This design was run with a modified .lib file in place of the original IHP SG13G2 PDK's. Gate delays, capacitances and power were changed (see the excerpt below), so these are not the results of the original IHP SG13G2. The PDK's .lef, .gds and wire RC files are unchanged.

[config.mk]
export PLATFORM = ihp-sg13g2
export DESIGN_NAME = control_sequencer_flat
export DESIGN_NICKNAME = d
export VERILOG_FILES = /design/src/rtl/control_sequencer_if.sv /design/src/rtl/control_sequencer.sv /design/src/flat_wrapper.sv
export SDC_FILE = /design/constraint.sdc
export NUM_CORES = 1
export LEC_CHECK = 0
export BUFFER_PORTS_ARGS = -buffer_cell sg13g2_buf_4
export CORE_UTILIZATION = 46
export DETAILED_ROUTE_END_ITERATION = 16
export LIB_FILES = /design/modified/sg13g2_stdcell_typ_1p20V_25C.lib
export PLACE_DENSITY = 0.82
export RECOVER_POWER = 100
export SETUP_SLACK_MARGIN = 0.4
export SYNTH_ARGS = -nofsm -noshare
export SYNTH_HDL_FRONTEND = slang
export SYNTH_SLANG_ARGS = --single-unit
[constraint.sdc]
create_clock -name clock -period 2.8 [get_ports clock]
set_input_delay 0.7 -clock clock [delete_from_list [all_inputs] [get_ports clock]]
set_output_delay 0.7 -clock clock [all_outputs]
set_load 0.005 [all_outputs]
[src/rtl/control_sequencer_if.sv]
// control_sequencer_if -- bundles the sequencer <-> datapath/memory signals.
//   master : the control sequencer (takes run/ir/mem_ready, drives strobes)
//   slave  : the datapath / memory side
// Optional build macro ILLEGAL_TRAP_EN adds the 'illegal' status signal.
interface control_sequencer_if;
  logic        run;
  logic [31:0] ir;
  logic        mem_ready;
  logic [15:0] Rin, Rout;
  logic        PCin, PCout, MARin, IRin, Yin, MDRin, MDRout, HIin, LOin;
  logic        Zhighin, Zlowin, Zhighout, Zlowout, Cout;
  logic        Read, Write;
  logic [3:0]  ALUop;
  logic        ALU_MUL, ALU_DIV;
  logic [3:0]  tstep;
  logic        busy, halted;
`ifdef ILLEGAL_TRAP_EN
  logic        illegal;
`endif

  modport master (
`ifdef ILLEGAL_TRAP_EN
    output illegal,
`endif
    input  run, ir, mem_ready,
    output Rin, Rout, PCin, PCout, MARin, IRin, Yin, MDRin, MDRout, HIin, LOin,
    output Zhighin, Zlowin, Zhighout, Zlowout, Cout, Read, Write, ALUop,
    output ALU_MUL, ALU_DIV, tstep, busy, halted
  );

  modport slave (
`ifdef ILLEGAL_TRAP_EN
    input  illegal,
`endif
    output run, ir, mem_ready,
    input  Rin, Rout, PCin, PCout, MARin, IRin, Yin, MDRin, MDRout, HIin, LOin,
    input  Zhighin, Zlowin, Zhighout, Zlowout, Cout, Read, Write, ALUop,
    input  ALU_MUL, ALU_DIV, tstep, busy, halted
  );
endinterface

[src/rtl/control_sequencer.sv]
// control_sequencer -- multi-cycle hardwired control unit for the bus CPU.
// Walks fetch T0-T2 and execute T3-T7 per instruction, stalling on the
// memory ready handshake in T1 (fetch), ld T6 and st T7.
// Ports:
//   clock : rising-edge clock
//   clear : synchronous active-low reset
//   bus   : control_sequencer_if.master (run/ir/mem_ready in, strobes out,
//           tstep 0-7 = T0-T7, 8 = IDLE, 9 = HALTED)
// Build macro ILLEGAL_TRAP_EN: undefined opcodes trap to HALTED and set
// the sticky 'illegal' flag; otherwise they execute as a NOP.
module control_sequencer #(
  parameter logic [3:0] ALUOP_ADD   = 4'b0011,
  parameter logic [3:0] ALUOP_INCPC = 4'b1111
) (
  input logic               clock,
  input logic               clear,
  control_sequencer_if.master bus
);
  // State code doubles as the tstep value.
  typedef enum logic [3:0] {
    S_T0 = 4'd0, S_T1 = 4'd1, S_T2 = 4'd2, S_T3 = 4'd3,
    S_T4 = 4'd4, S_T5 = 4'd5, S_T6 = 4'd6, S_T7 = 4'd7,
    S_IDLE = 4'd8, S_HALTED = 4'd9
  } state_t;

  state_t state;

  logic [4:0]  op;
  logic [15:0] ra_oh, rb_oh, rc_oh;
  logic        is_ld, is_st, is_r, is_imm, is_mul, is_div, is_halt, is_def;
  logic        unused_ir;
  state_t      nxt_instr;

  assign op      = bus.ir[31:27];
  assign ra_oh   = 16'h1 << bus.ir[26:23];
  assign rb_oh   = 16'h1 << bus.ir[22:19];
  assign rc_oh   = 16'h1 << bus.ir[18:15];
  assign unused_ir = ^bus.ir[14:0];

  assign is_ld   = (op == 5'd0);
  assign is_st   = (op == 5'd2);
  assign is_r    = (op >= 5'd3)  && (op <= 5'd11);
  assign is_imm  = (op >= 5'd12) && (op <= 5'd14);
  assign is_mul  = (op == 5'd15);
  assign is_div  = (op == 5'd16);
  assign is_halt = (op == 5'd26);
  assign is_def  = is_ld | is_st | is_r | is_imm | is_mul | is_div | is_halt;

  // Where an instruction goes when it completes.
  assign nxt_instr = bus.run ? S_T0 : S_IDLE;

`ifdef ILLEGAL_TRAP_EN
  logic illegal_q;
  assign bus.illegal = illegal_q;
`endif

  always_ff @(posedge clock) begin
    if (!clear) begin
      state <= S_IDLE;
`ifdef ILLEGAL_TRAP_EN
      illegal_q <= 1'b0;
`endif
    end else begin
      case (state)
        S_IDLE:   if (bus.run) state <= S_T0;
        S_T0:     state <= S_T1;
        S_T1:     if (bus.mem_ready) state <= S_T2;
        S_T2:     state <= S_T3;
        S_T3: begin
          if (is_halt) state <= S_HALTED;
          else if (!is_def) begin
`ifdef ILLEGAL_TRAP_EN
            state     <= S_HALTED;
            illegal_q <= 1'b1;
`else
            state <= nxt_instr;
`endif
          end else state <= S_T4;
        end
        S_T4:     state <= S_T5;
        S_T5:     state <= (is_r || is_imm) ? nxt_instr : S_T6;
        // st's T6 is a register-to-MDR move, so only ld waits here.
        S_T6: begin
          if (is_mul || is_div)           state <= nxt_instr;
          else if (is_st || bus.mem_ready) state <= S_T7;
        end
        S_T7:     if (is_ld || bus.mem_ready) state <= nxt_instr;
        S_HALTED: state <= S_HALTED;
        default:  state <= S_IDLE;
      endcase
    end
  end

  assign bus.tstep  = state;
  assign bus.busy   = (state <= S_T7);
  assign bus.halted = (state == S_HALTED);

  // Strobes decode from state and ir; mem_ready only gates the capture
  // strobes of a memory-wait step so they pulse exactly once.
  always_comb begin
    bus.Rin = '0;      bus.Rout = '0;
    bus.PCin = 1'b0;   bus.PCout = 1'b0;  bus.MARin = 1'b0;  bus.IRin = 1'b0;
    bus.Yin = 1'b0;    bus.MDRin = 1'b0;  bus.MDRout = 1'b0;
    bus.HIin = 1'b0;   bus.LOin = 1'b0;   bus.Zhighin = 1'b0; bus.Zlowin = 1'b0;
    bus.Zhighout = 1'b0; bus.Zlowout = 1'b0; bus.Cout = 1'b0;
    bus.Read = 1'b0;   bus.Write = 1'b0;  bus.ALUop = 4'b0000;
    bus.ALU_MUL = 1'b0; bus.ALU_DIV = 1'b0;
    case (state)
      S_T0: begin
        bus.PCout = 1'b1; bus.MARin = 1'b1; bus.ALUop = ALUOP_INCPC; bus.Zlowin = 1'b1;
      end
      S_T1: begin
        bus.Read    = 1'b1;
        bus.MDRin   = bus.mem_ready;
        bus.PCin    = bus.mem_ready;
        bus.Zlowout = bus.mem_ready;
      end
      S_T2: begin
        bus.MDRout = 1'b1; bus.IRin = 1'b1;
      end
      S_T3: begin
        if (is_mul || is_div) begin
          bus.Rout = ra_oh; bus.Yin = 1'b1;
        end else if (is_ld || is_st || is_r || is_imm) begin
          bus.Rout = rb_oh; bus.Yin = 1'b1;
        end
      end
      S_T4: begin
        if (is_ld || is_st) begin
          bus.Cout = 1'b1; bus.ALUop = ALUOP_ADD; bus.Zlowin = 1'b1;
        end else if (is_r) begin
          bus.Rout = rc_oh; bus.ALUop = op[3:0]; bus.Zlowin = 1'b1;
        end else if (is_imm) begin
          bus.Cout = 1'b1; bus.ALUop = op[3:0]; bus.Zlowin = 1'b1;
        end else if (is_mul || is_div) begin
          bus.Rout = rb_oh; bus.ALU_MUL = is_mul; bus.ALU_DIV = is_div;
          bus.Zhighin = 1'b1; bus.Zlowin = 1'b1;
        end
      end
      S_T5: begin
        bus.Zlowout = 1'b1;
        if (is_ld || is_st)       bus.MARin = 1'b1;
        else if (is_r || is_imm)  bus.Rin = ra_oh;
        else                      bus.LOin = 1'b1;
      end
      S_T6: begin
        if (is_ld) begin
          bus.Read = 1'b1; bus.MDRin = bus.mem_ready;
        end else if (is_st) begin
          bus.Rout = ra_oh; bus.MDRin = 1'b1;
        end else begin
          bus.Zhighout = 1'b1; bus.HIin = 1'b1;
        end
      end
      S_T7: begin
        if (is_ld) begin
          bus.MDRout = 1'b1; bus.Rin = ra_oh;
        end else begin
          bus.Write = 1'b1;
        end
      end
      default: ;
    endcase
  end
endmodule

[src/flat_wrapper.sv]
// flat-port wrapper written by rule: the top's interface ports become plain ports
module control_sequencer_flat 
#(
  parameter logic [3:0] ALUOP_ADD   = 4'b0011,
  parameter logic [3:0] ALUOP_INCPC = 4'b1111
)
  (clock, clear, bus_run, bus_ir, bus_mem_ready, bus_Rin, bus_Rout, bus_PCin, bus_PCout, bus_MARin, bus_IRin, bus_Yin, bus_MDRin, bus_MDRout, bus_HIin, bus_LOin, bus_Zhighin, bus_Zlowin, bus_Zhighout, bus_Zlowout, bus_Cout, bus_Read, bus_Write, bus_ALUop, bus_ALU_MUL, bus_ALU_DIV, bus_tstep, bus_busy, bus_halted);
  control_sequencer_if bus_i ();
  input logic clock;
  input logic clear;
  input wire logic [$bits(bus_i.run)-1:0] bus_run;
  input wire logic [$bits(bus_i.ir)-1:0] bus_ir;
  input wire logic [$bits(bus_i.mem_ready)-1:0] bus_mem_ready;
  output wire logic [$bits(bus_i.Rin)-1:0] bus_Rin;
  output wire logic [$bits(bus_i.Rout)-1:0] bus_Rout;
  output wire logic [$bits(bus_i.PCin)-1:0] bus_PCin;
  output wire logic [$bits(bus_i.PCout)-1:0] bus_PCout;
  output wire logic [$bits(bus_i.MARin)-1:0] bus_MARin;
  output wire logic [$bits(bus_i.IRin)-1:0] bus_IRin;
  output wire logic [$bits(bus_i.Yin)-1:0] bus_Yin;
  output wire logic [$bits(bus_i.MDRin)-1:0] bus_MDRin;
  output wire logic [$bits(bus_i.MDRout)-1:0] bus_MDRout;
  output wire logic [$bits(bus_i.HIin)-1:0] bus_HIin;
  output wire logic [$bits(bus_i.LOin)-1:0] bus_LOin;
  output wire logic [$bits(bus_i.Zhighin)-1:0] bus_Zhighin;
  output wire logic [$bits(bus_i.Zlowin)-1:0] bus_Zlowin;
  output wire logic [$bits(bus_i.Zhighout)-1:0] bus_Zhighout;
  output wire logic [$bits(bus_i.Zlowout)-1:0] bus_Zlowout;
  output wire logic [$bits(bus_i.Cout)-1:0] bus_Cout;
  output wire logic [$bits(bus_i.Read)-1:0] bus_Read;
  output wire logic [$bits(bus_i.Write)-1:0] bus_Write;
  output wire logic [$bits(bus_i.ALUop)-1:0] bus_ALUop;
  output wire logic [$bits(bus_i.ALU_MUL)-1:0] bus_ALU_MUL;
  output wire logic [$bits(bus_i.ALU_DIV)-1:0] bus_ALU_DIV;
  output wire logic [$bits(bus_i.tstep)-1:0] bus_tstep;
  output wire logic [$bits(bus_i.busy)-1:0] bus_busy;
  output wire logic [$bits(bus_i.halted)-1:0] bus_halted;
  assign bus_i.run = bus_run;
  assign bus_i.ir = bus_ir;
  assign bus_i.mem_ready = bus_mem_ready;
  assign bus_Rin = bus_i.Rin;
  assign bus_Rout = bus_i.Rout;
  assign bus_PCin = bus_i.PCin;
  assign bus_PCout = bus_i.PCout;
  assign bus_MARin = bus_i.MARin;
  assign bus_IRin = bus_i.IRin;
  assign bus_Yin = bus_i.Yin;
  assign bus_MDRin = bus_i.MDRin;
  assign bus_MDRout = bus_i.MDRout;
  assign bus_HIin = bus_i.HIin;
  assign bus_LOin = bus_i.LOin;
  assign bus_Zhighin = bus_i.Zhighin;
  assign bus_Zlowin = bus_i.Zlowin;
  assign bus_Zhighout = bus_i.Zhighout;
  assign bus_Zlowout = bus_i.Zlowout;
  assign bus_Cout = bus_i.Cout;
  assign bus_Read = bus_i.Read;
  assign bus_Write = bus_i.Write;
  assign bus_ALUop = bus_i.ALUop;
  assign bus_ALU_MUL = bus_i.ALU_MUL;
  assign bus_ALU_DIV = bus_i.ALU_DIV;
  assign bus_tstep = bus_i.tstep;
  assign bus_busy = bus_i.busy;
  assign bus_halted = bus_i.halted;
  control_sequencer #(.ALUOP_ADD(ALUOP_ADD), .ALUOP_INCPC(ALUOP_INCPC)) u_core (.clock(clock), .clear(clear), .bus(bus_i));
endmodule
[ihp-sg13g2_excerpts/config.mk]
# From ihp-sg13g2/config.mk (excerpt)
# A value set with ?= is a default, which the design's own settings replace.
export DONT_USE_CELLS += \
sg13g2_lgcp_1 \
sg13g2_sighold \
sg13g2_slgcp_1 \
sg13g2_dfrbp_2
export IO_PLACER_V ?= Metal2
export IO_PLACER_H ?= Metal3
export MIN_ROUTING_LAYER    ?= Metal2
export MAX_ROUTING_LAYER    ?= Metal5
[ihp-sg13g2_excerpts/tech.lef]
# From ihp-sg13g2/lef/sg13g2_tech.lef (excerpt)
LAYER Metal2
  TYPE ROUTING ;
  DIRECTION VERTICAL ;
  PITCH 0.48 ;
  WIDTH 0.20 ;
END Metal2
LAYER Metal3
  TYPE ROUTING ;
  DIRECTION HORIZONTAL ;
  PITCH 0.42 ;
  WIDTH 0.20 ;
END Metal3
LAYER Metal4
  TYPE ROUTING ;
  DIRECTION VERTICAL ;
  PITCH 0.48 ;
  WIDTH 0.20 ;
END Metal4
LAYER Metal5
  TYPE ROUTING ;
  DIRECTION HORIZONTAL ;
  PITCH 0.42 ;
  WIDTH 0.20 ;
END Metal5
# From ihp-sg13g2/lef/sg13g2_stdcell.lef (excerpt)
SITE CoreSite
  CLASS CORE ;
  SIZE 0.48 BY 3.78 ;
END CoreSite
[ihp-sg13g2_excerpts/setRC.tcl]
# From ihp-sg13g2/setRC.tcl (excerpt)
# kohm/um and pF/um, for estimates until the routed wires are extracted.
set_layer_rc -layer Metal2 -resistance 2.53519E-03 -capacitance 1.69121E-04
set_layer_rc -layer Metal3 -resistance 1.54329E-03 -capacitance 1.82832E-04
set_layer_rc -layer Metal4 -resistance 6.31424E-04 -capacitance 1.66454E-04
set_layer_rc -layer Metal5 -resistance 6.84051E-04 -capacitance 8.57431E-05
set_wire_rc -signal -resistance 2.07259E-03 -capacitance 1.73072E-04
set_wire_rc -clock -resistance 2.48603E-03 -capacitance 1.44812E-04
[ihp-sg13g2_excerpts/modified/cells.lib]
/* modified .lib: these are not the original PDK's values */
/* Excerpt of the modified library that the flow read. Cells: for some kinds of gate, the type with
   the most total area after synthesis (run 1). It also covers part of the worst setup path after
   synthesis (run 1). Delay tables are given for some arcs of that path, cut to the rows and columns
   near its slews and loads. Of an arc's conditions, only those that set its delay on the path are
   kept. Further tables are examples, with their first few index points only. Other cells,
   attributes and tables are omitted. */
/* /design/modified/sg13g2_stdcell_typ_1p20V_25C.lib (modified) */
library (sg13g2_stdcell_typ_1p20V_25C) {
  delay_model : table_lookup;
  capacitive_load_unit (1,pf);
  leakage_power_unit : "1pW";
  time_unit : "1ns";
  voltage_unit : "1V";
  nom_voltage : 1.2;
  power_lut_template (POWER_7x7ds1) {
    variable_1 : input_transition_time;
    variable_2 : total_output_net_capacitance;
  }
  lu_table_template (TIMING_DELAY_7x7ds1) {
    variable_1 : input_net_transition;
    variable_2 : total_output_net_capacitance;
  }
  cell (sg13g2_a21oi_1) {
    area : 9.072;
    pin (Y) {
      direction : "output";
      function : "!((A1*A2)+B1)";
      timing () {
        related_pin : "B1";
        timing_sense : negative_unate;
        timing_type : combinational;
        when : "(A1 * !A2)";
        cell_fall (TIMING_DELAY_7x7ds1) {
          index_1 ("0.0186, 0.0966");
          index_2 ("0.001, 0.0234");
          values ( \
            "0.0220385, 0.0736096", \
            "0.043608, 0.119318" \
          );
        }
      }
    }
    pin (A1) {
      direction : "input";
      capacitance : 0.00268239;
    }
    pin (A2) {
      direction : "input";
      capacitance : 0.00271405;
    }
    pin (B1) {
      direction : "input";
      capacitance : 0.00256168;
    }
  }
  cell (sg13g2_a22oi_1) {
    area : 10.8486;
    cell_leakage_power : 241.625;
    pin (Y) {
      direction : "output";
      function : "!((A1*A2)+(B1*B2))";
      timing () {
        related_pin : "A2";
        timing_sense : negative_unate;
        timing_type : combinational;
        when : "(A1 * B1)";
        cell_fall (TIMING_DELAY_7x7ds1) {
          index_1 ("0.174, 0.3294, 0.6408");
          index_2 ("0.001, 0.0234, 0.039");
          values ( \
            "0.0981181, 0.211211, 0.27751", \
            "0.127172, 0.26468, 0.338553", \
            "0.167737, 0.349163, 0.438799" \
          );
        }
      }
      internal_power () {
        related_pin : "B2";
        rise_power (POWER_7x7ds1) {
          index_1 ("0.0186, 0.0966");
          index_2 ("0.001, 0.0234");
          values ( \
            "0.00208456, 0.0022814", \
            "0.00187124, 0.00209925" \
          );
        }
      }
    }
    pin (A1) {
      direction : "input";
      capacitance : 0.00276221;
    }
    pin (A2) {
      direction : "input";
      capacitance : 0.00275516;
    }
    pin (B1) {
      direction : "input";
      capacitance : 0.0027037;
    }
    pin (B2) {
      direction : "input";
      capacitance : 0.0026837;
    }
  }
  cell (sg13g2_and2_1) {
    area : 9.072;
    cell_leakage_power : 172.013;
    pin (X) {
      direction : "output";
      function : "(A*B)";
    }
    pin (A) {
      direction : "input";
      capacitance : 0.00223745;
    }
    pin (B) {
      direction : "input";
      capacitance : 0.00223179;
    }
  }
  cell (sg13g2_and4_1) {
    area : 14.5152;
    pin (X) {
      direction : "output";
      function : "(A*B*C*D)";
      timing () {
        related_pin : "D";
        timing_sense : positive_unate;
        timing_type : combinational;
        cell_rise (TIMING_DELAY_7x7ds1) {
          index_1 ("0.0966, 0.174, 0.3294");
          index_2 ("0.001, 0.0234, 0.039");
          values ( \
            "0.243048, 0.36373, 0.42956", \
            "0.272813, 0.395012, 0.460826", \
            "0.318575, 0.444705, 0.511675" \
          );
        }
      }
    }
    pin (A) {
      direction : "input";
      capacitance : 0.0020854;
    }
    pin (B) {
      direction : "input";
      capacitance : 0.0021963;
    }
    pin (C) {
      direction : "input";
      capacitance : 0.00219225;
    }
    pin (D) {
      direction : "input";
      capacitance : 0.00219925;
    }
  }
  cell (sg13g2_buf_1) {
    area : 7.2576;
    cell_leakage_power : 210.705;
    pin (X) {
      direction : "output";
      function : "A";
      timing () {
        related_pin : "A";
        timing_sense : positive_unate;
        timing_type : combinational;
        cell_rise (TIMING_DELAY_7x7ds1) {
          index_1 ("0.0186, 0.0966, 0.174");
          index_2 ("0.001, 0.0234, 0.039");
          values ( \
            "0.05318, 0.123387, 0.170013", \
            "0.0887825, 0.159674, 0.206376", \
            "0.111053, 0.182734, 0.229347" \
          );
        }
      }
    }
    pin (A) {
      direction : "input";
      capacitance : 0.00217285;
    }
  }
  cell (sg13g2_dfrbpq_1) {
    area : 48.9888;
    cell_leakage_power : 985.296;
    pin (Q) {
      direction : "output";
      function : "IQ";
      timing () {
        related_pin : "CLK";
        timing_sense : non_unate;
        timing_type : rising_edge;
        cell_rise (TIMING_DELAY_7x7ds1) {
          index_1 ("0.0186, 0.0966, 0.174");
          index_2 ("0.001, 0.0234");
          values ( \
            "0.176633, 0.250358", \
            "0.219088, 0.293463", \
            "0.248094, 0.322332" \
          );
        }
      }
    }
    pin (CLK) {
      direction : "input";
      capacitance : 0.00337901;
    }
    pin (D) {
      direction : "input";
      capacitance : 0.00173194;
    }
    pin (RESET_B) {
      direction : "input";
      capacitance : 0.00620573;
    }
    ff (IQ,IQN) {
      clear : "RESET_B'";
      clocked_on : "CLK";
      next_state : "D";
    }
  }
  cell (sg13g2_inv_1) {
    area : 5.4432;
    cell_leakage_power : 110.886;
    pin (Y) {
      direction : "output";
      function : "!(A)";
      timing () {
        related_pin : "A";
        timing_sense : negative_unate;
        timing_type : combinational;
        cell_rise (TIMING_DELAY_7x7ds1) {
          index_1 ("0.0186, 0.0966, 0.174");
          index_2 ("0.001, 0.0234, 0.039");
          values ( \
            "0.0329035, 0.135835, 0.205019", \
            "0.0637334, 0.203806, 0.275747", \
            "0.0791349, 0.257648, 0.337979" \
          );
        }
      }
    }
    pin (A) {
      direction : "input";
      capacitance : 0.00272408;
    }
  }
  cell (sg13g2_mux2_1) {
    area : 18.144;
    cell_leakage_power : 362.118;
    pin (X) {
      direction : "output";
      function : "(!S*A0)+(S*A1)";
      timing () {
        related_pin : "A0";
        timing_sense : positive_unate;
        timing_type : combinational;
        cell_rise (TIMING_DELAY_7x7ds1) {
          index_1 ("0.0186, 0.0966, 0.174");
          index_2 ("0.001, 0.0234, 0.039");
          values ( \
            "0.0653205, 0.123709, 0.160411", \
            "0.0946831, 0.153347, 0.190128", \
            "0.114664, 0.174066, 0.210966" \
          );
        }
      }
    }
    pin (A0) {
      direction : "input";
      capacitance : 0.0025303;
    }
    pin (A1) {
      direction : "input";
      capacitance : 0.002625;
    }
    pin (S) {
      direction : "input";
      capacitance : 0.00459578;
    }
  }
  cell (sg13g2_nand2_1) {
    area : 7.2576;
    cell_leakage_power : 177.928;
    pin (Y) {
      direction : "output";
      function : "!(A*B)";
      timing () {
        related_pin : "A";
        timing_sense : negative_unate;
        timing_type : combinational;
        cell_rise (TIMING_DELAY_7x7ds1) {
          index_1 ("0.0186, 0.0966");
          index_2 ("0.001, 0.0234");
          values ( \
            "0.0218093, 0.0833859", \
            "0.0419574, 0.124332" \
          );
        }
      }
    }
    pin (A) {
      direction : "input";
      capacitance : 0.00256848;
    }
    pin (B) {
      direction : "input";
      capacitance : 0.00265053;
    }
  }
  cell (sg13g2_nor2_1) {
    area : 7.2576;
    cell_leakage_power : 134.336;
    pin (Y) {
      direction : "output";
      function : "!(A+B)";
      internal_power () {
        related_pin : "B";
        rise_power (POWER_7x7ds1) {
          index_1 ("0.0186, 0.0966");
          index_2 ("0.001, 0.0234, 0.039");
          values ( \
            "0.00107351, 0.00127431, 0.00127551", \
            "0.00103342, 0.00115258, 0.00116964" \
          );
        }
      }
    }
    pin (A) {
      direction : "input";
      capacitance : 0.00297987;
    }
    pin (B) {
      direction : "input";
      capacitance : 0.00286068;
    }
  }
  cell (sg13g2_nor4_2) {
    area : 21.7728;
    pin (Y) {
      direction : "output";
      function : "!(A+B+C+D)";
      timing () {
        related_pin : "A";
        timing_sense : negative_unate;
        timing_type : combinational;
        cell_rise (TIMING_DELAY_7x7ds1) {
          index_1 ("0.0186, 0.0966");
          index_2 ("0.001, 0.0468");
          values ( \
            "0.149013, 0.517393", \
            "0.183124, 0.552241" \
          );
        }
      }
    }
    pin (A) {
      direction : "input";
      capacitance : 0.0056437;
    }
    pin (B) {
      direction : "input";
      capacitance : 0.00560282;
    }
    pin (C) {
      direction : "input";
      capacitance : 0.00555862;
    }
    pin (D) {
      direction : "input";
      capacitance : 0.00542329;
    }
  }
  cell (sg13g2_o21ai_1) {
    area : 9.072;
    cell_leakage_power : 236.817;
    pin (Y) {
      direction : "output";
      function : "!((A1+A2)*B1)";
      timing () {
        related_pin : "B1";
        timing_sense : negative_unate;
        timing_type : combinational;
        when : "(!A1 * A2)";
        cell_rise (TIMING_DELAY_7x7ds1) {
          index_1 ("0.0186, 0.0966");
          index_2 ("0.001, 0.0234");
          values ( \
            "0.0427244, 0.169297", \
            "0.081487, 0.240027" \
          );
        }
      }
      internal_power () {
        related_pin : "B1";
        rise_power (POWER_7x7ds1) {
          index_1 ("0.0186, 0.0966, 0.174");
          index_2 ("0.001, 0.0234");
          values ( \
            "0.00160531, 0.00209212", \
            "0.00145993, 0.00186839", \
            "0.00160048, 0.00173127" \
          );
        }
      }
    }
    pin (A1) {
      direction : "input";
      capacitance : 0.00401214;
    }
    pin (A2) {
      direction : "input";
      capacitance : 0.00397531;
    }
    pin (B1) {
      direction : "input";
      capacitance : 0.00381946;
    }
  }
  cell (sg13g2_or2_1) {
    area : 9.072;
    cell_leakage_power : 129.831;
    pin (X) {
      direction : "output";
      function : "(A+B)";
      timing () {
        related_pin : "A";
        timing_sense : positive_unate;
        timing_type : combinational;
        cell_rise (TIMING_DELAY_7x7ds1) {
          index_1 ("0.0186, 0.0966, 0.174");
          index_2 ("0.001, 0.0234");
          values ( \
            "0.0901867, 0.195746", \
            "0.149649, 0.256045", \
            "0.187995, 0.295782" \
          );
        }
      }
    }
    pin (A) {
      direction : "input";
      capacitance : 0.00251812;
    }
    pin (B) {
      direction : "input";
      capacitance : 0.00234306;
    }
  }
  cell (sg13g2_tiehi) {
    area : 7.2576;
    cell_leakage_power : 123.681;
    pin (L_HI) {
      direction : "output";
      function : "1";
    }
  }
}
The following results are with the modified .lib, not the original.
==> The excerpt's cells in the synthesized netlist (run 1) <==
{ "synth_cells_by_type": {"columns": ["cell", "n", "total_area_um2"], "rows": [
  ["o21ai_1", 31, 281.2],
  ["nor2_1", 31, 225.0],
  ["a22oi_1", 19, 206.1],
  ["dfrbpq_1", 4, 196.0],
  ["nand2_1", 24, 174.2],
  ["a21oi_1", 11, 99.8],
  ["inv_1", 13, 70.8],
  ["buf_1", 9, 65.3],
  ["and2_1", 7, 63.5],
  ["mux2_1", 3, 54.4],
  ["or2_1", 5, 45.4],
  ["and4_1", 3, 43.5],
  ["nor4_2", 1, 21.8],
  ["tiehi", 1, 7.3],
  ["types not in the excerpt (17)", 75, 800.2],
  ["total", 237, 2354.4]
]} }

==> Slew, load and delay along the worst setup path after synthesis (run 1) <==
OpenSTA, ideal clock, no wires.
{ "synth_path_start": {"path_type": "input to output", "input_arrival_ns": 0.7000} }
{ "synth_path_arcs": {"columns": ["cell", "arc", "edges", "input_transition_ns", "load_pF", "cell_delay_ns"], "rows": [
  ["nor4_2", "A->Y", "fall->rise", 0.0000, 0.0107, 0.2188],
  ["and4_1", "D->X", "rise->rise", 0.2010, 0.0050, 0.3028],
  ["a21oi_1", "B1->Y", "rise->fall", 0.0699, 0.0113, 0.0672],
  ["nor3_1", "C->Y", "fall->rise", 0.0882, 0.0112, 0.2286],
  ["a22oi_1", "A2->Y", "rise->fall", 0.2448, 0.0037, 0.1264],
  ["o21ai_1", "B1->Y", "fall->rise", 0.0910, 0.0050, 0.1066]
]} }
{ "synth_capture": {"arrival_ns": 1.7504, "t_required_ns": 2.1000, "setup_slack_ns": 0.3496} }

The following results are with the modified .lib, not the original.
==> impl_results.md, run 1 <==
* HP Start: u_core.bus.tstep[2]$_SDFFE_PN0P_
* Worst-path maximum fanout at 5
* Final GP Congestion at 0.533
* Gate power share at 58.4%
* Core area at 4830 sq um
* Placed inst area at 3630 sq um
* Final design area excluding fillers at 4570 sq um
* Clock Latency Late Sink at 0.17 ns
* First-pass GRT wire length at 13600 microns
* Syn Std Cell Area at 2360 sq um
* Num rows at 18
* Worst slew pin tran at 0.360 ns
* CTS Buf Count at 3
* Static Leak at 150 nW
* Initial DRC Count at 419
* Clock tree from TritonCTS: done
* Clk network pwr share at 17.1%
* Worst ir drop on vdd at 0.453 mV
* Via density at 6.91
* Final Skew at 0.00487 ns
* Final hold violations at 0
* Failing checks: negative setup slack
* Metal3 WL at 4400 microns
* Flop-to-flop setup slack at 0.86 ns
* Synth area leaders: o21ai_1 (12%), nor2_1 (9.6%), a22oi_1 (8.8%)
* Syn_area_per_cell at 9.94 sq um
* Setup_tns at -0.376 ns
* Number of library cell types mapped by synthesis at 31
* Synthesis-to-layout area growth at 94.0%
* Share of cells above drive strength 1 at 39.7%
* Setup-failing EPs final at 11
* Multi-input gate area at 2140 sq um
* Top FF cell, synth: dfrbpq_1
* Gate Count Post-Synth at 237
* Synth top area share at 11.9%
* Setup ws final at -0.101 ns
* GRT Residual Overflow at 0
* Reg-to-Reg Start: u_core.bus.tstep[2]$_SDFFE_PN0P_
* Initial Util at 48.7%
* P_int at 150 uW
* First drt pass iteration count at 5
* Synth top cells by count: nor2_1 (31), o21ai_1 (31), nand2_1 (24), a22oi_1 (19)
* Part of the power in registers at 24.5%
* Crit. End Element: output pin
* Via count at 2730
* CP peak stage delay at 0.27 ns
* Max Buffers Root-to-Sink at 2
* MaxCap Viol Count at 0
* Drt wl/cell at 29.2 microns
* Layout Nets at 433
* Final WL at 11500 microns
* Largest net degree at the start of global routing at 9
* Hold Path End: u_core.bus.tstep[1]$_SDFFE_PN0P_
* Antenna cells at 0
* Ports at 96
* H-tree level count at 1
* Worst Path Arrival at 2.20 ns
* Crit path required time at 2.10 ns
* Max-slew violation count at 0
* FF+latch count, synth at 4
* RSZ-0062 raised after global routing: true
* Routed Antenna Nets at 0
* Status: finished, violations left
* Vias in the first global route at 2198
* Most used cell, CP: buf_2
* WHS Path Cells at 2
* Worst reg-to-reg path cell count at 7
* Fmax at 345 MHz
* Final worst path period share at 104%
* Port Buffer Count at 80
* CP Class: in -> out
* CP cell instances: buf_16 -> nor4_2 -> buf_2 -> and4_1 -> a21oi_2 -> buf_1 -> nor2_2 -> buf_2 -> a22oi_1 -> o21ai_1 -> buf_4
* CP max-delay cell: and4_1
* Total Routing Usage GR at 10.6%
* Root buffer cell: buf_4
* Metal2 WL at 5090 microns
* Initial antenna violation count at 0
* Max-fanout violation count at 0
* Final period demand of the worst path at 2.90 ns
* YS warnings at 1
* FILL cells at 97
* Hold-fix buffers, CTS at 0
* Post-synthesis sequential area ratio at 8.32%
* Worst R2R End: u_core.bus.tstep[1]$_SDFFE_PN0P_
* Switching share of power at 43.7%
* Reg clk slew, reported paths at 0.03 ns
* Tap Cells at 0
* Sequential Area at 196 sq um
* Startpoint types: input port
* Cell Pwr Density at 58.4 nW/um^2
* Max reg flops at 4
* Die H at 107 microns
* Hold WC Path Type: reg -> reg
* Die area at 11400 sq um
* Residual DRC at 0
* Slew HR at 85.7%
* Chip width at 107 microns
* Synth area leader: o21ai_1
* Wire length on Metal4 at 2000 microns
* Clk sink count at 4
* Detailed Place HPWL at 6490 microns
* Psw at 117 uW
[cell families after synthesis]
kind of cell    synth area share, %
compound gates                 28.9
simple gates                   51.2
mux                            2.31
other cells                   0.308
flops                          8.32
buf+inv                        8.86
[critical path: cells and delay by family]
kind	cells	cell delay (ns)
AOI/OAI and AO/OA	3	0.33
buffers and inverters	5	0.61
and+or+nand+nor	3	0.55
[cells in the final DEF, fill, tap and decap left out, drive strengths merged]
master	n
nand3b	3
nor2	32
buf	165
nor3	12
nor2b	9
nand3	13
nand4	1
dlygate4sd2	3
nand2	24
a21o	4
a21oi	11
a22oi	19
o21ai	31
and3	5
dfrbpq	4
or3	2
or2	5
nand2b	10
mux2	3
nor4	8
inv	14
a221oi	3
and2	7
tiehi	4
and4	3
[layout make-up]
cell class              instances  area share, %
multi-input cells             205           46.8
repair buffers                165           45.4
flip-flops and latches          4           4.29
inverters                      14           1.95
clock buffers                   3          0.953
tie cells                       4          0.635
[layer usage]
layer | up-vias | part of all wire, % | GRT usage, %
Metal2 | 1222 | 44 | 28.3
Metal4 | 10 | 17 | 0.478
Metal3 | 333 | 38 | 15.2
Metal5 | - | 0.26 | 0
Metal1 | 1165 | - | -
[power by group through the flow]
stage,Clock (mW),Combinational [mW],Sequential [mW]
after floorplan,0,0.0618,0.0655
after global placement,0,0.116,0.0655
after detailed placement,0,0.118,0.0660
after CTS,0.0466,0.127,0.0655
after global routing,0.0495,0.168,0.0658
final,0.0457,0.156,0.0653
[how the worst max path moves through the flow]
stage                    start           end  slack, ns  cells after the start
CTS                 bus_ir[31]   bus_Rout[0]       0.08                      8
global route        bus_ir[27]  bus_Rout[14]      -0.16                     11
finish              bus_ir[27]  bus_Rout[14]      -0.10                     11
floorplan           bus_ir[29]   bus_Rout[0]       0.40                      7
detailed placement  bus_ir[31]  bus_Rout[10]      -0.02                      9
global placement    bus_ir[31]   bus_Rout[0]      0.002                      9
[metrics by stage]
step,hold WS [ns],setup slack (ns),utilization [%],power [mW],instances
2_1_floorplan,0.498,0.405,-,0.127,240
3_3_place_gp,0.431,0.00244,75.1,0.182,333
3_5_place_dp,0.426,-0.0186,75.1,0.184,333
4_1_cts,0.438,0.0820,83.8,0.239,359
5_1_grt,0.510,-0.161,94.5,0.283,395
6_report,0.472,-0.101,94.5,0.267,395
[what timing repair did]
item                       in CTS  in global routing
resized for setup              30                 48
setup endpoints to repair      40                 48
pin swaps                      31                 40
setup buffers                  23                 36
Power figures use the tool's default switching activity.
==> inputs of run 2 (changes only) <==
PLACE_DENSITY = 0.89   (was 0.82)
The following results are with the modified .lib, not the original.
==> impl_results.md, run 2 (synthesis results as in run 1) <==
* Metal2 WL at 5250 microns (was 5090 microns)
* Final Skew at 0.00167 ns (was 0.00487 ns)
* MaxCap Viol Count at 0 (unchanged)
* Failing checks: negative setup slack (unchanged)
* Final GP Congestion at 0.544 (was 0.533)
* Detailed Place HPWL at 6430 microns (was 6490 microns)
* Cell Pwr Density at 59.1 nW/um^2 (was 58.4 nW/um^2)
* GRT Residual Overflow at 0 (unchanged)
* Crit path required time at 2.10 ns (about the same)
* GR Util Metal3 at 14.5% (was 15.2%)
* Metal2 Usage GRT at 27.1% (was 28.3%)
* Via density at 7.16 (was 6.91)
* Max Buffers Root-to-Sink at 2 (unchanged)
* Status: finished, violations left (unchanged)
* Crit. End Element: output pin (unchanged)
* Metal3 WL at 4310 microns (was 4400 microns)
* Final period demand of the worst path at 2.86 ns (was 2.90 ns)
* Clk sink count at 4 (unchanged)
* Final WL at 11600 microns (was 11500 microns)
* Wire length on Metal4 at 2030 microns (was 2000 microns)
* WP buf/inv at 2 (was 5)
* Largest net degree at the start of global routing at 9 (unchanged)
* Worst-path maximum fanout at 4 (was 5)
* Core Util, Final at 92.9% (was 94.5%)
* Port Buffer Count at 80 (unchanged)
* Max reg flops at 4 (unchanged)
* Worst Path Arrival at 2.16 ns (was 2.20 ns)
* Synthesis-to-layout area growth at 90.7% (was 94.0%)
* Drt wl/cell at 30.9 microns (was 29.2 microns)
* Clock Latency Late Sink at 0.16 ns (was 0.17 ns)
* Setup ws final at -0.0618 ns (was -0.101 ns)
* Worst ir drop on vdd at 0.689 mV (was 0.453 mV)
* Max-fanout violation count at 0 (unchanged)
* Most used cell, CP: buf_4 (was buf_2)
* Antenna cells at 0 (unchanged)
* CP top delay family: simple AND/OR/NAND/NOR gates (was buffers and inverters)
* Clock tree from TritonCTS: done (unchanged)
* Die area at 11400 sq um (unchanged)
* Vias in the first global route at 2091 (was 2198)
* Initial Util at 48.7% (unchanged)
* Tap Cells at 0 (unchanged)
* Root buffer cell: buf_4 (unchanged)
* Commonest cells after routing, fill and taps aside: buf_4 (72), buf_1 (41), o21ai_1 (31) (was buf_4 (82), buf_1 (56), o21ai_1 (31))
* Residual DRC at 0 (unchanged)
* CP max-delay cell: o21ai_1 (was and4_1)
* CP cell instances: buf_4 -> and4_1 -> mux2_2 -> and2_1 -> a21o_1 -> nand3b_1 -> o21ai_1 -> buf_4 (was buf_16 -> nor4_2 -> buf_2 -> and4_1 -> a21oi_2 -> buf_1 -> nor2_2 -> buf_2 -> a22oi_1 -> o21ai_1 -> buf_4)
* Ports at 96 (unchanged)
* CP peak stage delay at 0.30 ns (was 0.27 ns)
* First-pass GRT wire length at 13100 microns (was 13600 microns)
* Final hold violations at 0 (unchanged)
* Share of cells above drive strength 1 at 37.5% (was 39.7%)
* Reg clk slew, reported paths at 0.03 ns (about the same)
* Chip width at 107 microns (unchanged)
* Hold WC Path Type: reg -> reg (unchanged)
* First drt pass iteration count at 4 (was 5)
* Die H at 107 microns (unchanged)
* Final total power at 266 uW (was 267 uW)
* Static Leak at 157 nW (was 150 nW)
* CP Class: in -> out (unchanged)
* Worst slew pin tran at 0.365 ns (was 0.360 ns)
* Fmax at 349 MHz (was 345 MHz)
* GR peak layer: Metal2 (unchanged)
* Initial DRC Count at 382 (was 419)
* Max-slew violation count at 0 (unchanged)
* Via count at 2691 (was 2730)
* Setup-failing EPs final at 4 (was 11)
* Flop-to-flop setup slack at 1.01 ns (was 0.86 ns)
* Num rows at 18 (unchanged)
* Layout Nets at 414 (was 433)
* Routed Antenna Nets at 0 (unchanged)
* RSZ-0062 raised after global routing: true (unchanged)
* Slew HR at 85.5% (was 85.7%)
* Global Route Metal4 Usage at 0.174% (was 0.478%)
* Hold Slack at 0.438 ns (was 0.472 ns)
* Final worst path period share at 102% (was 104%)
* H-tree level count at 1 (unchanged)
* Total Routing Usage GR at 10.0% (was 10.6%)
* Hold-fix buffers, CTS at 0 (unchanged)
* Core area at 4830 sq um (unchanged)
* CTS Buf Count at 3 (unchanged)
* Startpoint types: input port (unchanged)
* Most common cell after layout, fill and taps aside: buf_4 (unchanged)
* Initial antenna violation count at 0 (unchanged)
## run 2: worst paths after layout
check | from | to | cells past startpoint
worst max-delay path | bus_ir[28] | bus_Rout[10] | 8
worst min-delay path | u_core.bus.tstep[2]$_SDFFE_PN0P_ | u_core.bus.tstep[1]$_SDFFE_PN0P_ | 2
worst max register to register | u_core.bus.tstep[1]$_SDFFE_PN0P_ | u_core.bus.tstep[0]$_SDFFE_PN0P_ | 7
worst min register to register | u_core.bus.tstep[2]$_SDFFE_PN0P_ | u_core.bus.tstep[1]$_SDFFE_PN0P_ | 2
## run 2: layout make-up
cell class                      instances  area, sq um
Multi-Input combinational cell        205         2120
Timing Repair Buffer                  146         2020
Fill cell                             103          343
Sequential cell                         4          196
Inverter                               14         79.8
Clock buffer                            3         43.5
Tie cell                                4         29.0
## run 2: through the flow
stage	TNS [ns]	std cells	setup slack, ns	instance area [sq um]
2_1_floorplan	0	240	0.405	2410
3_3_place_gp	0	334	0.00979	3640
3_5_place_dp	-0.0173	334	-0.00824	3640
4_1_cts	0	353	0.0781	3990
5_1_grt	-0.918	376	-0.131	4490
6_report	-0.0947	376	-0.0618	4490
## run 2: repair_timing
action / CTS / global route
setup buffers: 16 / 23
pin swaps: 30 / 24
hold endpoints to repair: 0 / 0
gates cloned: 0 / 0
gates resized for setup: 35 / 42
endpoints found under the setup margin: 38 / 40
## run 2: worst reg2reg max path, delay by kind of cell (launching register included)
kind	cells	stage delay, ns
AO/OA/AOI/OAI	2	0.42
buffers and inverters	1	0.19
flip-flops	1	0.25
AND/OR/NAND/NOR	4	0.78
## run 2: power by group
group | total [mW] | switching [mW] | internal (mW)
logic | 0.157 | 0.0924 | 0.0646
registers | 0.0671 | 0.00451 | 0.0626
clock network | 0.0413 | 0.0152 | 0.0260
total | 0.266 | 0.112 | 0.153
## run 2: routing by layer
layer,part of all wire [%],vias to the layer above
Metal1,-,1126
Metal2,45,1232
Metal3,37,322
Metal4,17,11
Metal5,0.23,-
==> inputs of run 3 (changes only) <==
SKIP_CTS_REPAIR_TIMING = 1   (was default)
The following results are with the modified .lib, not the original.
==> impl_results.md, run 3 (synthesis results as in run 1) <==
* Tap Cells at 0 (unchanged)
* Drt wl/cell at 35.0 microns (was 30.9 microns)
* Non-Filler Instances at 381 (was 376)
* Clk sink count at 4 (unchanged)
* Num rows at 18 (unchanged)
* CTS Buf Count at 3 (unchanged)
* Via count at 2859 (was 2691)
* CP Class: in -> reg (was in -> out)
* Reg clk slew, reported paths at 0.04 ns (was 0.03 ns)
* Worst-path maximum fanout at 6 (was 4)
* Share of cells above drive strength 1 at 39.1% (was 37.5%)
* Psw at 130 uW (was 112 uW)
* Placed insts at 334 (unchanged)
* Port Buffer Count at 80 (unchanged)
* Clock Latency Late Sink at 0.17 ns (was 0.16 ns)
* Clk network pwr share at 16.2% (was 15.5%)
* Die H at 107 microns (unchanged)
* Hold Slack at 0.471 ns (was 0.438 ns)
* Layout Nets at 419 (was 414)
* Max-slew violation count at 0 (unchanged)
* Worst R2R End: u_core.bus.tstep[0]$_SDFFE_PN0P_ (unchanged)
* Max Buffers Root-to-Sink at 2 (unchanged)
* Chip width at 107 microns (unchanged)
* Gate power share at 60.1% (was 59.2%)
* Final WL at 13300 microns (was 11600 microns)
* Crit. End Element: flop (was output pin)
* Crit path required time at 2.78 ns (was 2.10 ns)
* Setup_tns at -1.55 ns (was -0.0947 ns)
* First-pass GRT wire length at 11900 microns (was 13100 microns)
* Hold Path End: u_core.bus.tstep[1]$_SDFFE_PN0P_ (unchanged)
* MaxCap Viol Count at 0 (unchanged)
* Cell Pwr Density at 62.3 nW/um^2 (was 59.1 nW/um^2)
* Wire length on Metal4 at 2700 microns (was 2030 microns)
* Final GP Congestion at 0.544 (unchanged)
* GRT Residual Overflow at 0 (unchanged)
* Part of the power in registers at 23.7% (was 25.3%)
* Synthesis-to-layout area growth at 95.9% (was 90.7%)
* Total Routing Usage GR at 9.00% (was 10.0%)
* P_int at 158 uW (was 153 uW)
* First drt pass iteration count at 5 (was 4)
* Worst Path Arrival at 2.97 ns (was 2.16 ns)
* Max reg flops at 4 (unchanged)
* WHS Path Cells at 2 (unchanged)
* Failing checks: negative setup slack (unchanged)
* Worst slack, placed at -0.00824 ns (unchanged)
* Residual DRC at 0 (unchanged)
* Initial antenna violation count at 0 (unchanged)
* Metal3 WL at 4950 microns (was 4310 microns)
* Final hold violations at 0 (unchanged)
* Switching share of power at 45.1% (was 42.2%)
* Antenna cells at 0 (unchanged)
* Final total power at 288 uW (was 266 uW)
* Most common cell after layout, fill and taps aside: buf_4 (unchanged)
* Detailed Place HPWL at 6430 microns (unchanged)
* Initial DRC Count at 482 (was 382)
* Metal2 WL at 5560 microns (was 5250 microns)
* Reg-to-Reg Start: u_core.bus.tstep[2]$_SDFFE_PN0P_ (was u_core.bus.tstep[1]$_SDFFE_PN0P_)
* Flop-to-flop setup slack at 0.72 ns (was 1.01 ns)
* Ports at 96 (unchanged)
* Static Leak at 156 nW (was 157 nW)
* Core area at 4830 sq um (unchanged)
* Setup ws final at -0.186 ns (was -0.0618 ns)
* Fmax at 335 MHz (was 349 MHz)
* Largest net degree at the start of global routing at 9 (unchanged)
* Via density at 7.50 (was 7.16)
* Worst ir drop on vdd at 0.582 mV (was 0.689 mV)
* Final period demand of the worst path at 2.99 ns (was 2.86 ns)
* Commonest cells after routing, fill and taps aside: buf_4 (81), buf_1 (48), o21ai_1 (31) (was buf_4 (72), buf_1 (41), o21ai_1 (31))
* Max-fanout violation count at 0 (unchanged)
* Hold WC Path Type: reg -> reg (unchanged)
* Status: finished, violations left (unchanged)
* Root buffer cell: buf_4 (unchanged)
* RSZ-0062 raised after global routing: true (unchanged)
* Worst reg-to-reg path cell count at 7 (unchanged)
* Routed Antenna Nets at 0 (unchanged)
* H-tree level count at 1 (unchanged)
* Die area at 11400 sq um (unchanged)
* Slew HR at 83.3% (was 85.5%)
* Startpoint types: input port (unchanged)
* Setup-failing EPs final at 26 (was 4)
* HP Start: u_core.bus.tstep[2]$_SDFFE_PN0P_ (unchanged)
* Worst slew pin tran at 0.419 ns (was 0.365 ns)
* Final worst path period share at 107% (was 102%)
* Final Skew at 0.00445 ns (was 0.00167 ns)
* Initial Util at 48.7% (unchanged)
* Clock tree from TritonCTS: done (unchanged)
* Vias in the first global route at 1985 (was 2091)
==> run 3: power by group through the flow <==
stage	logic [mW]	registers (mW)	clock network, mW
detailed placement	0.115	0.0675	0
finish	0.173	0.0682	0.0465
global route	0.181	0.0688	0.0505
floorplan	0.0618	0.0655	0
CTS	0.116	0.0670	0.0420
global placement	0.113	0.0675	0
==> run 3: layout make-up <==
type | instances | area (sq um)
timing repair buffer | 151 | 2130
multi-input combinational | 205 | 2130
fill | 84 | 220
sequential | 4 | 196
inverter | 14 | 79.8
clock buffer | 3 | 43.5
tie | 4 | 29.0
==> run 3: per-stage QoR <==
| stage | util (%) | cell area, sq um |
|---|---|---|
| finish | 95.5 | 4610 |
| global route | 95.5 | 4610 |
| CTS | 76.1 | 3680 |
| detailed placement | 75.2 | 3640 |
| global placement | 75.2 | 3640 |
| floorplan | - | 2410 |
==> run 3: critical path, stage by stage <==
cell     delay (ns)
buf_16         0.06
buf_2          0.10
buf_16         0.09
nor3_2         0.18
buf_1          0.13
buf_1          0.08
buf_1          0.08
buf_2          0.09
buf_1          0.10
buf_1          0.09
buf_1          0.07
buf_1          0.08
buf_1          0.09
buf_1          0.08
buf_1          0.08
buf_1          0.08
buf_1          0.09
nor4_2         0.07
nor2_1         0.12
a21oi_1        0.12
nor3_2         0.18
o21ai_1        0.18
==> run 3: worst max path at each step <==
stage	start	endpoint	cells after the start	slack, ns
floorplan	bus_ir[29]	bus_Rout[0]	7	0.40
global placement	bus_ir[29]	bus_Rout[13]	8	0.01
detailed placement	bus_ir[29]	bus_Rout[14]	8	-0.008
CTS	bus_ir[29]	bus_Rout[14]	8	-0.009
global route	bus_ir[30]	u_core.bus.tstep[3]$_SDFFE_PN1P_	22	-0.26
finish	bus_ir[30]	u_core.bus.tstep[3]$_SDFFE_PN1P_	22	-0.19
==> run 3: layer usage <==
layer	up-vias	global-route usage, %	share of wire [%]
Metal2	1329	23.0	42
Metal1	1135	-	-
Metal4	21	0	20
Metal3	374	14.1	37
Metal5	-	0	0.77
